### src/rtl/l2_adaptor_pkg.sv
// Shared constants and FSM state encoding for the L2 physical-memory burst adaptor.
package l2_adaptor_pkg;

    localparam int unsigned LINE_WIDTH  = 256;
    localparam int unsigned BURST_WIDTH = 64;
    localparam int unsigned BEATS       = LINE_WIDTH / BURST_WIDTH;
    localparam int unsigned CNT_W       = 2;
    localparam int unsigned ADDR_W      = 32;

    typedef enum logic [1:0] {
        IDLE  = 2'd0,
        READ  = 2'd1,
        WRITE = 2'd2,
        DONE  = 2'd3
    } adaptor_state_e;

endpackage

### src/rtl/l2_cacheline_adaptor_if.sv
// L2-side and memory-side signals of the cache-line burst adaptor.
interface l2_cacheline_adaptor_if;
    import l2_adaptor_pkg::*;

    logic [LINE_WIDTH-1:0]  line_i;
    logic [LINE_WIDTH-1:0]  line_o;
    logic [ADDR_W-1:0]      address_i;
    logic                   read_i;
    logic                   write_i;
    logic                   resp_o;
    logic [BURST_WIDTH-1:0] burst_i;
    logic [BURST_WIDTH-1:0] burst_o;
    logic [ADDR_W-1:0]      address_o;
    logic                   read_o;
    logic                   write_o;
    logic                   resp_i;

    // Adaptor view
    modport slave (
        input  line_i, address_i, read_i, write_i, burst_i, resp_i,
        output line_o, resp_o, burst_o, address_o, read_o, write_o
    );

    // Environment view (L2 + memory model)
    modport master (
        output line_i, address_i, read_i, write_i, burst_i, resp_i,
        input  line_o, resp_o, burst_o, address_o, read_o, write_o
    );

endinterface

### src/rtl/l2_cacheline_adaptor.sv
// Converts whole-line L2 read/write requests into 4-beat 64-bit memory bursts
// and returns a single-cycle response when the burst completes.
module l2_cacheline_adaptor
    import l2_adaptor_pkg::*;
(
    input  logic                   clk,
    input  logic                   rst,
    l2_cacheline_adaptor_if.slave  bus
);

    adaptor_state_e         state_q, state_d;
    logic [CNT_W-1:0]       cnt_q, cnt_d;
    logic [ADDR_W-1:0]      addr_q, addr_d;
    logic [LINE_WIDTH-1:0]  buf_q, buf_d;
    logic                   read_q, read_d;
    logic                   write_q, write_d;
    logic                   resp_q, resp_d;
    logic [BURST_WIDTH-1:0] beat_sel;

    always_comb begin
        state_d = state_q;
        cnt_d   = cnt_q;
        addr_d  = addr_q;
        buf_d   = buf_q;

        unique case (state_q)
            IDLE: begin
                // Read wins if both requests are (illegally) raised together
                if (bus.read_i) begin
                    addr_d  = bus.address_i;
                    cnt_d   = '0;
                    state_d = READ;
                end else if (bus.write_i) begin
                    addr_d  = bus.address_i;
                    buf_d   = bus.line_i;
                    cnt_d   = '0;
                    state_d = WRITE;
                end
            end
            READ: begin
                if (bus.resp_i) begin
                    for (int b = 0; b < BEATS; b++) begin
                        if (cnt_q == CNT_W'(b)) begin
                            buf_d[b*BURST_WIDTH +: BURST_WIDTH] = bus.burst_i;
                        end
                    end
                    cnt_d = cnt_q + CNT_W'(1);
                    if (cnt_q == CNT_W'(BEATS - 1)) state_d = DONE;
                end
            end
            WRITE: begin
                if (bus.resp_i) begin
                    cnt_d = cnt_q + CNT_W'(1);
                    if (cnt_q == CNT_W'(BEATS - 1)) state_d = DONE;
                end
            end
            DONE: state_d = IDLE;
            default: state_d = IDLE;
        endcase

        // Control outputs are registered decodes of the next state
        read_d  = (state_d == READ);
        write_d = (state_d == WRITE);
        resp_d  = (state_d == DONE);
    end

    // Write beat currently addressed by the counter
    always_comb begin
        beat_sel = '0;
        for (int b = 0; b < BEATS; b++) begin
            if (cnt_q == CNT_W'(b)) beat_sel = buf_q[b*BURST_WIDTH +: BURST_WIDTH];
        end
    end

    always_ff @(posedge clk) begin
        if (rst) begin
            state_q <= IDLE;
            cnt_q   <= '0;
            addr_q  <= '0;
            buf_q   <= '0;
            read_q  <= 1'b0;
            write_q <= 1'b0;
            resp_q  <= 1'b0;
        end else begin
            state_q <= state_d;
            cnt_q   <= cnt_d;
            addr_q  <= addr_d;
            buf_q   <= buf_d;
            read_q  <= read_d;
            write_q <= write_d;
            resp_q  <= resp_d;
        end
    end

    assign bus.line_o    = buf_q;
    assign bus.address_o = addr_q;
    assign bus.burst_o   = beat_sel;
    assign bus.read_o    = read_q;
    assign bus.write_o   = write_q;
    assign bus.resp_o    = resp_q;

endmodule

### src/flat_wrapper.sv
// flat-port wrapper written by rule: the top's interface ports become plain ports
module l2_cacheline_adaptor_flat import l2_adaptor_pkg::*;
  (clk, rst, bus_line_i, bus_address_i, bus_read_i, bus_write_i, bus_burst_i, bus_resp_i, bus_line_o, bus_resp_o, bus_burst_o, bus_address_o, bus_read_o, bus_write_o);
  l2_cacheline_adaptor_if bus_i ();
  input  logic clk;
  input  logic rst;
  input wire logic [$bits(bus_i.line_i)-1:0] bus_line_i;
  input wire logic [$bits(bus_i.address_i)-1:0] bus_address_i;
  input wire logic [$bits(bus_i.read_i)-1:0] bus_read_i;
  input wire logic [$bits(bus_i.write_i)-1:0] bus_write_i;
  input wire logic [$bits(bus_i.burst_i)-1:0] bus_burst_i;
  input wire logic [$bits(bus_i.resp_i)-1:0] bus_resp_i;
  output wire logic [$bits(bus_i.line_o)-1:0] bus_line_o;
  output wire logic [$bits(bus_i.resp_o)-1:0] bus_resp_o;
  output wire logic [$bits(bus_i.burst_o)-1:0] bus_burst_o;
  output wire logic [$bits(bus_i.address_o)-1:0] bus_address_o;
  output wire logic [$bits(bus_i.read_o)-1:0] bus_read_o;
  output wire logic [$bits(bus_i.write_o)-1:0] bus_write_o;
  assign bus_i.line_i = bus_line_i;
  assign bus_i.address_i = bus_address_i;
  assign bus_i.read_i = bus_read_i;
  assign bus_i.write_i = bus_write_i;
  assign bus_i.burst_i = bus_burst_i;
  assign bus_i.resp_i = bus_resp_i;
  assign bus_line_o = bus_i.line_o;
  assign bus_resp_o = bus_i.resp_o;
  assign bus_burst_o = bus_i.burst_o;
  assign bus_address_o = bus_i.address_o;
  assign bus_read_o = bus_i.read_o;
  assign bus_write_o = bus_i.write_o;
  l2_cacheline_adaptor u_core (.clk(clk), .rst(rst), .bus(bus_i));
endmodule
### config.mk
export PLATFORM = asap7
export DESIGN_NAME = l2_cacheline_adaptor_flat
export DESIGN_NICKNAME = d
export VERILOG_FILES = /design/src/rtl/l2_adaptor_pkg.sv /design/src/rtl/l2_cacheline_adaptor_if.sv /design/src/rtl/l2_cacheline_adaptor.sv /design/src/flat_wrapper.sv
export SDC_FILE = /design/constraint.sdc
export NUM_CORES = 1
export LEC_CHECK = 0
export BUFFER_PORTS_ARGS = -buffer_cell BUFx2_ASAP7_75t_R
export CELL_PAD_IN_SITES_DETAIL_PLACEMENT = 0
export CELL_PAD_IN_SITES_GLOBAL_PLACEMENT = 2
export CORE_MARGIN = 1.5
export CORE_UTILIZATION = 28
export CORNER = BC
export CTS_CLUSTER_SIZE = 20
export DETAILED_ROUTE_END_ITERATION = 6
export PLACE_DENSITY_LB_ADDON = 0.1
export SLEW_MARGIN = 20
export SYNTH_ARGS = -nofsm -noshare
export SYNTH_HDL_FRONTEND = slang
export SYNTH_SLANG_ARGS = --single-unit
### constraint.sdc
# times in ps, capacitances in fF
create_clock -name clk -period 200 [get_ports clk]
set_input_delay 0 -clock clk [delete_from_list [all_inputs] [get_ports clk]]
set_output_delay 0 -clock clk [all_outputs]
set_load 1 [all_outputs]
* Word-level counts from Yosys, hierarchy flattened
Cells that the tools add are included.
Storage, ports and cells: register bits 295, input bits 357, output and inout bits 355
Cells by class: add/subtract/negate cells 1, equal/unequal tests 18, multiplexer cells 23, reduce and logical (&&, ||, !) cells 12
Operators with widths (number):
- 2-to-1 mux 256 bit | 3
- 2-to-1 mux 64 bit | 8
- case mux 256 bit (2 select lines) | 1
- 2-to-1 mux 32 bit | 2
- AND reduction 5 bit | 4
- 2-to-1 mux 2 bit | 7
- equality test 2 bit, second input constant | 6
- inequality test 2 x 1 -> 1 bit, second input constant | 5
- equality test 2 x 1 -> 1 bit, second input constant | 3
- inequality test 2 bit, second input constant | 3
- case mux 2 bit (3 select lines) | 1
- nonzero test 2 bit | 3
- logical NOT 2 bit | 2
- case mux 2 bit (2 select lines) | 1
- inequality test 3 bit, second input constant | 1
- AND reduction 3 bit | 1
- adder 2 x 1 -> 2 bit, second input constant | 1
- AND reduction 2 bit | 1
- OR reduction 2 bit | 1

* Logic depth before layout (Yosys ltp)
Gate-level depths: netlist of run 1.
depth after elaboration 5, gate-level depth with buffers 8

* Least setup slack after synthesis of run 1
No wires, ideal clock.
path type flip-flop to flip-flop, start point register u_core.state_q[0], end point register u_core.buf_q[234] (netlist: u_core.bus.line_o[234]), setup time 10.1 ps, data arrival time 185.0 ps, data required time 189.9 ps, setup slack 4.9 ps, stages on the path, launching flop included 7, path buffers 3, cell sequence DFFHQNx1 > BUFx6f > OR5x2 > BUFx12f > BUFx12f > AO221x1 > OA211x2
On the way: longest elaborated chain between the ends 3
RTL lines:
- start: declaration | RTL line l2_cacheline_adaptor.sv:11 | adaptor_state_e state_q, state_d;
- start signal: assignment | RTL line l2_cacheline_adaptor.sv:85 | state_q <= state_d;
- equality test 2 x 1 -> 1 bit or logical NOT 2 bit (tied branches) | RTL line l2_cacheline_adaptor.sv:26 | unique case (state_q)
- inequality test 2 x 1 -> 1 bit (no source line), or another cell as far along
- AND reduction 5 bit (no source line)
- end signal: assignment | RTL line l2_cacheline_adaptor.sv:88 | buf_q <= buf_d;
- end: declaration | RTL line l2_cacheline_adaptor.sv:14 | logic [LINE_WIDTH-1:0] buf_q, buf_d;
Parallel ways exist; a longest one is shown, timed or not. A chain may end at the register's enable or synchronous reset.

* Worst setup path in the final report of run 1
start point register u_core.cnt_q[0], end point output bus_burst_o[8]
On the way: longest elaborated chain between the ends 5
RTL lines:
- start: declaration | RTL line l2_cacheline_adaptor.sv:12 | logic [CNT_W-1:0] cnt_q, cnt_d;
- start signal: assignment | RTL line l2_cacheline_adaptor.sv:86 | cnt_q <= cnt_d;
- logical NOT 2 bit | RTL line l2_cacheline_adaptor.sv:71 | if (cnt_q == CNT_W'(b)) beat_sel = buf_q[b*BURST_WIDTH +: BURST_WIDTH];
- 2-to-1 mux 64 bit (3 in series) | RTL line l2_cacheline_adaptor.sv:71
- 2-to-1 mux 64 bit * | RTL line l2_cacheline_adaptor.sv:71
- end: declaration | RTL line flat_wrapper.sv:15 | output wire logic [$bits(bus_i.burst_o)-1:0] bus_burst_o;
Mark *: on every way between the ends. The rest lies on a longest branch, timed or not.

==> results of run 1 <==
[layer usage]
layer  wire length (um)  part of all wire [%]  up-vias  GRT usage (%)
M5                  585                   5.1        4          3.885
M3                 5320                    46     2433          23.83
M4                 1550                    14      505          5.520
M1                    -                     -    10110              -
M6                    0                     0        0              0
M2                 4007                    35    14650          26.23
M7                    0                     0        -              0
[sequential cells by signal, indices dropped and copies added (netlist names)]
register and flops:
u_core.bus.resp_o 1, u_core.bus.read_o 1, u_core.state_q 2, u_core.cnt_q 2
u_core.bus.address_o 32, u_core.bus.write_o 1, u_core.bus.line_o 256
[path summary, 6_finish.rpt]
kind,startpoint,to,slack [ps]
max,u_core.cnt_q[0]$_SDFFE_PP0P_,bus_burst_o[8],-44
min,bus_line_i[104],u_core.bus.line_o[104]$_SDFFE_PP0P_,2
max reg2reg,u_core.cnt_q[0]$_SDFFE_PP0P_,u_core.bus.line_o[16]$_SDFFE_PP0P_,-25
min reg2reg,u_core.bus.line_o[26]$_SDFFE_PP0P_,u_core.bus.line_o[26]$_SDFFE_PP0P_,54
[kinds of logic (layout without fill, tap and decap cells)]
kind of cell	after synthesis	in the layout
flip-flops	295	295
AO/OA/AOI/OAI	744	744
AND/OR/NAND/NOR	248	248
XOR/XNOR	2	2
buffers and inverters	507	2278
[where the power goes]
| group | internal (mW) | switching, mW |
|---|---|---|
| logic | 1.34 | 1.05 |
| registers | 2.53 | 0.110 |
| clock network | 0.923 | 0.856 |
| total | 4.80 | 2.02 |
[final cells by class]
cell class / count / area [um2]
clock buffer: 26 / 6.619
clock inverter: 3 / 0.2187
fill: 4289 / 431.4
inverter: 299 / 13.18
multi-input combinational: 994 / 114.3
sequential: 295 / 86.09
tap: 263 / 7.669
timing repair buffer: 1950 / 153.4
[stage by stage]
stage	setup slack [ps]	TNS (ps)	hold slack, ps
2_1_floorplan	4.862	0	-4.029
3_3_place_gp	-21.22	-2976	15.93
3_5_place_dp	-21.26	-2869	15.84
4_1_cts	-42.37	-5712	-34.01
5_1_grt	-53.28	-8149	-0.9121
6_report	-44.15	-6552	2.420
[timing repair]
item                                   4_1_cts  5_1_grt
endpoints found under the hold margin      295      290
setup buffers                                4       20
resized for setup                          124       39
pin swaps                                   18       13
cloned                                      14        6
setup endpoints to repair                  307      323
hold buffers                               544      549
[cells in the mapped netlist (10+ instances only)]
| library cell | count | area share (%) |
|---|---|---|
| OA211x2 | 353 | 18 |
| AO221x1 | 257 | 16 |
| DFFHQNx1 | 295 | 37 |
| BUFx2 | 146 | 4.6 |
| BUFx4f | 10 | 0.51 |
| BUFx6f | 16 | 1.0 |
| INVx1 | 298 | 5.7 |
| AO21x1 | 131 | 5.0 |
| NOR2x1 | 65 | 2.5 |
| NAND2x1 | 101 | 3.8 |
| AND3x1 | 67 | 2.5 |
| BUFx3 | 29 | 1.1 |
[worst max-delay path, cell delays in order (launching register included)]
cell and delay [ps]:
DFFHQNx3 58, BUFx12f 21, BUFx12f 19, NAND2x2 14
OA211x2 20, AO21x1 14, BUFx3 14
==> results by group, run 1 <==
Status
  • Status: complete, but fails checks
  • Failing checks: setup timing

Yosys
  • Synthesized cell area: 230.6 um2
  • Seq cells post-synth: 295
  • Seq/Total Area, Yosys: 37.31%
  • Mapped Cells: 1796
  • XOR/XNOR Fraction of Synth Area: 0.1391%
  • Compound-Gate Fraction of Synth Area: 39.24%
  • Primary FF master, synth: DFFHQNx1
  • Mapped Avg Cell Area: 0.1284 um2
  • Asr flop ratio synth: 0%
  • Unique masters post-synth: 28
  • Simple-gate share of the synthesized area: 9.600%
  • Main combinational cell family by area after synthesis: compound AO/OA/AOI/OAI gates
  • Warnings, synthesis: 1
  • Adder-Cell Fraction of Synth Area: 0%
  • Syn Nets: 2153

Run
  • Max Cap Viol: 0

Worst hold path
  • Hold Path Class: in -> reg
  • Worst hold stages: 6

Final layout
  • Final instance area: 381.5 um2
  • Final Core Density: 46.93%
  • Cell Count, Final, Fillers Out: 3830
  • Area Growth Syn to Fin: 65.48%
  • Commonest non-fill, non-tap cells in the layout: 1761 x BUFx2, 353 x OA211x2, 295 x INVx1
  • Share of cells above drive strength 1: 66.69%
  • N_diodes: 0
  • Final-stage net count: 3916
  • Commonest non-fill, non-tap cell in the layout: BUFx2

Routing
  • Initial detailed-routing violation count: 995
  • Pre-Repair DR Iteration Count: 5
  • Vias post-DR: 27.70k
  • Drt via density: 7.231
  • Routed wire per std cell: 2.993 um
  • DRT antenna net count: 0
  • Total length of routed wires: 11.46 mm
  • Drt drc: 0

Die
  • Io pins: 712
  • Core Region: 812.9 um2
  • Overall die area: 1005 um2
  • Initial Utilization: 28.36%
  • Die width: 31.70 um
  • Die height: 31.70 um
  • # rows: 105

Setup path
  • Setup CP Type: reg -> out
  • Worst setup SP type: flop
  • Crit path max fanout: 27
  • CP arrival: 244 ps
  • Critical Path Sink Type: output port
  • Worst EP required: 200 ps
  • Worst R2R Path Depth: 6

CTS
  • CTS tree: built
  • H-tree Lvls: 1
  • Worst-skew pair later-pin latency: 68 ps
  • Worst-path clk slew: 18 ps
  • Clock Tree Buf Depth: 3
  • Clk root buf: BUFx8
  • CTS sink count: 295
  • CTS Buf Count: 19

Placement
  • Placed wire-length estimate: 7.845 mm
  • Area after DPL: 284.2 um2
  • Placed cell count: 2664
  • Gpl congestion: 0.5628
  • PortBufs: 711

Timing
  • Post-route setup slack: -44.15 ps
  • RSZ-0062 raised after global routing: yes
  • Final Max Slew Viols: 0
  • Final Setup Violations: 319
  • Final Hold Fails: 0
  • Pin slew with the least headroom to its limit: 120.3 ps
  • Slew Limit Headroom: 62.40%
  • Max Clk Rate: 4096 MHz
  • Setup Skew: 4.510 ps
  • Period utilization: 122.1%
  • Min cycle time layout: 244.1 ps

Power and ir drop
  • Peak supply drop: 0.01056 V
  • Lkg Pwr: 247.9 nW
  • Design Power: 6.812 mW
  • Pwr dens: 17860 nW/um2

GRT
  • Vias in the first global route: 22.44k
  • Global Route Usage Sum: 12.17%
  • Largest net degree at the start of global routing: 53
  • First-pass GRT wire length: 14.81 mm
  • GRT overflow: 0
Note: power is estimated with default switching activity, not from simulation.
==> run 2: changes to the inputs <==
--- a/config.mk
+++ b/config.mk
@@ -14,6 +14,7 @@
 export CTS_CLUSTER_SIZE = 20
 export DETAILED_ROUTE_END_ITERATION = 6
 export PLACE_DENSITY_LB_ADDON = 0.1
+export SKIP_LAST_GASP = 1
 export SLEW_MARGIN = 20
 export SYNTH_ARGS = -nofsm -noshare
 export SYNTH_HDL_FRONTEND = slang
==> results by group, run 2 (synthesis results as in run 1) <==
Routing
  • Wire length on M2: 4.203 mm
  • Drt via density: 7.289
  • Routed wire per std cell: 3.108 um
  • DRT antenna net count: 0
  • M3 wire length: 5.652 mm
  • Vias post-DR: 28.33k
  • Pre-Repair DR Iteration Count: 7
  • Initial detailed-routing violation count: 1001
  • Total length of routed wires: 12.08 mm
  • Drt drc: 0
  • M4 routed WL: 1.624 mm

Placement
  • Placed wire-length estimate: 7.845 mm
  • Gpl congestion: 0.5628
  • PortBufs: 711
  • Setup WS pre-CTS: -21.26 ps

Setup path
  • Worst setup SP type: flop
  • CP arrival: 246 ps
  • Critical Path Sink Type: output port
  • Crit path max fanout: 27
  • Setup CP Type: reg -> out
  • Worst EP required: 200 ps

Final layout
  • Area Growth Syn to Fin: 70.70%
  • Area of the multi-input gates: 114.2 um2
  • Register area: 86.09 um2
  • Commonest non-fill, non-tap cells in the layout: 1803 x BUFx2, 353 x OA211x2, 294 x INVx1
  • Commonest non-fill, non-tap cell in the layout: BUFx2
  • Fillers: 4280
  • N_diodes: 0
  • Share of cells above drive strength 1: 67.18%
  • Largest register FFs: 256
  • Final-stage net count: 3972

Timing
  • Final Setup Violations: 324
  • Pin slew with the least headroom to its limit: 121.8 ps
  • Final Max Slew Viols: 0
  • Setup Skew: 3.712 ps
  • Slew Limit Headroom: 61.93%
  • Period utilization: 122.9%
  • RSZ-0062 raised after global routing: yes
  • Post-route setup slack: -45.82 ps
  • Fin Setup TNS: -9480 ps
  • Min cycle time layout: 245.8 ps
  • Max Clk Rate: 4068 MHz
  • Final Hold Fails: 0

GRT
  • Vias in the first global route: 22.44k
  • Largest net degree at the start of global routing: 53
  • GRT overflow: 0
  • First-pass GRT wire length: 14.82 mm
  • Global Route Usage Sum: 12.18%

CTS
  • CTS tree: built
  • CTS Buf Count: 19
  • CTS sink count: 295
  • H-tree Lvls: 1
  • Worst-path clk slew: 18 ps
  • Clock Tree Buf Depth: 3
  • Clk root buf: BUFx8
  • Worst-skew pair later-pin latency: 67 ps

Die
  • # rows: 105
  • Initial Utilization: 28.36%
  • Die height: 31.70 um
  • Io pins: 712
  • Core Region: 812.9 um2
  • Die width: 31.70 um
  • Overall die area: 1005 um2

Power and ir drop
  • Peak supply drop: 0.01055 V
  • Comb power frac: 36.1%
  • Lkg Pwr: 269.0 nW
  • Sequential Power Share: 38.1%
  • Net Switching: 2.056 mW
  • Sw Share: 29.74%
  • Design Power: 6.914 mW
  • Clk pwr share: 25.8%
  • Pwr dens: 17570 nW/um2
  • Pint: 4.858 mW

Worst hold path
  • Hold Path Class: in -> reg

Status
  • Failing checks: setup timing
  • Status: complete, but fails checks

Run
  • Max Cap Viol: 0
run 2: cell count changes in the layout (fill, tap and decap cells not counted), sizes merged:
cell  previous run  this run
BUF           1976      2032
run 2: layer usage:
metal	GRT usage, %	vias to the layer above	share of wire, %
M3	23.88	2552	47
M6	0	0	0
M5	3.889	4	4.9
M1	-	10220	-
M7	0	-	0
M2	26.20	15050	35
M4	5.531	501	13
run 2: path summary, 6_finish.rpt:
| kind | startpoint | to | slack, ps | cells past startpoint |
|---|---|---|---|---|
| worst min-delay path | bus_line_i[104] | u_core.bus.line_o[104]$_SDFFE_PP0P_ | 3 | 6 |
| worst max-delay path | u_core.cnt_q[0]$_SDFFE_PP0P_ | bus_burst_o[8] | -46 | 6 |
| worst max register to register | u_core.cnt_q[0]$_SDFFE_PP0P_ | u_core.bus.line_o[222]$_SDFFE_PP0P_ | -44 | 8 |
| worst min register to register | u_core.bus.line_o[205]$_SDFFE_PP0P_ | u_core.bus.line_o[205]$_SDFFE_PP0P_ | 53 | 2 |
run 2: worst max-delay path, stage by stage (launching register included):
cell      delay (ps)
DFFHQNx3          56
BUFx12f           20
BUFx12f           18
NAND2x2            7
OA211x2           27
AO21x1            19
BUFx2             16
run 2: final cells by class:
class	count	share of cell area [%]
clock buffers	26	1.682
clock inverters	3	0.05557
inverters	299	3.356
multi-input cells	994	29.02
flip-flops and latches	295	21.88
well taps	263	1.949
repair buffers	2006	42.06
run 2: per-stage QoR:
stage	area (um2)	cells	hold WS, ps	util, %
6_report	393.6	3886	2.619	48.41
5_1_grt	393.6	3886	-1.192	48.41
4_1_cts	336.0	3255	-34.01	41.34
3_5_place_dp	284.2	2664	15.84	34.96
3_3_place_gp	284.2	2664	15.93	34.96
2_1_floorplan	230.6	1796	-4.029	-
run 2: power by group through the flow:
stage / logic, mW / clock network, mW / registers, mW
final: 2.49 / 1.78 / 2.64
after global routing: 2.59 / 1.86 / 2.64
after CTS: 2.09 / 1.80 / 2.64
after detailed placement: 1.77 / 0 / 2.70
after global placement: 1.77 / 0 / 2.70
after floorplan: 1.10 / 0 / 2.69
run 2: repair_timing:
action | in CTS | in global routing
gates cloned | 14 | 43
setup endpoints to repair | 307 | 323
hold endpoints to repair | 295 | 290
hold buffers | 544 | 549
setup buffers | 4 | 42
resized for setup | 68 | 192
pin swaps | 18 | 43
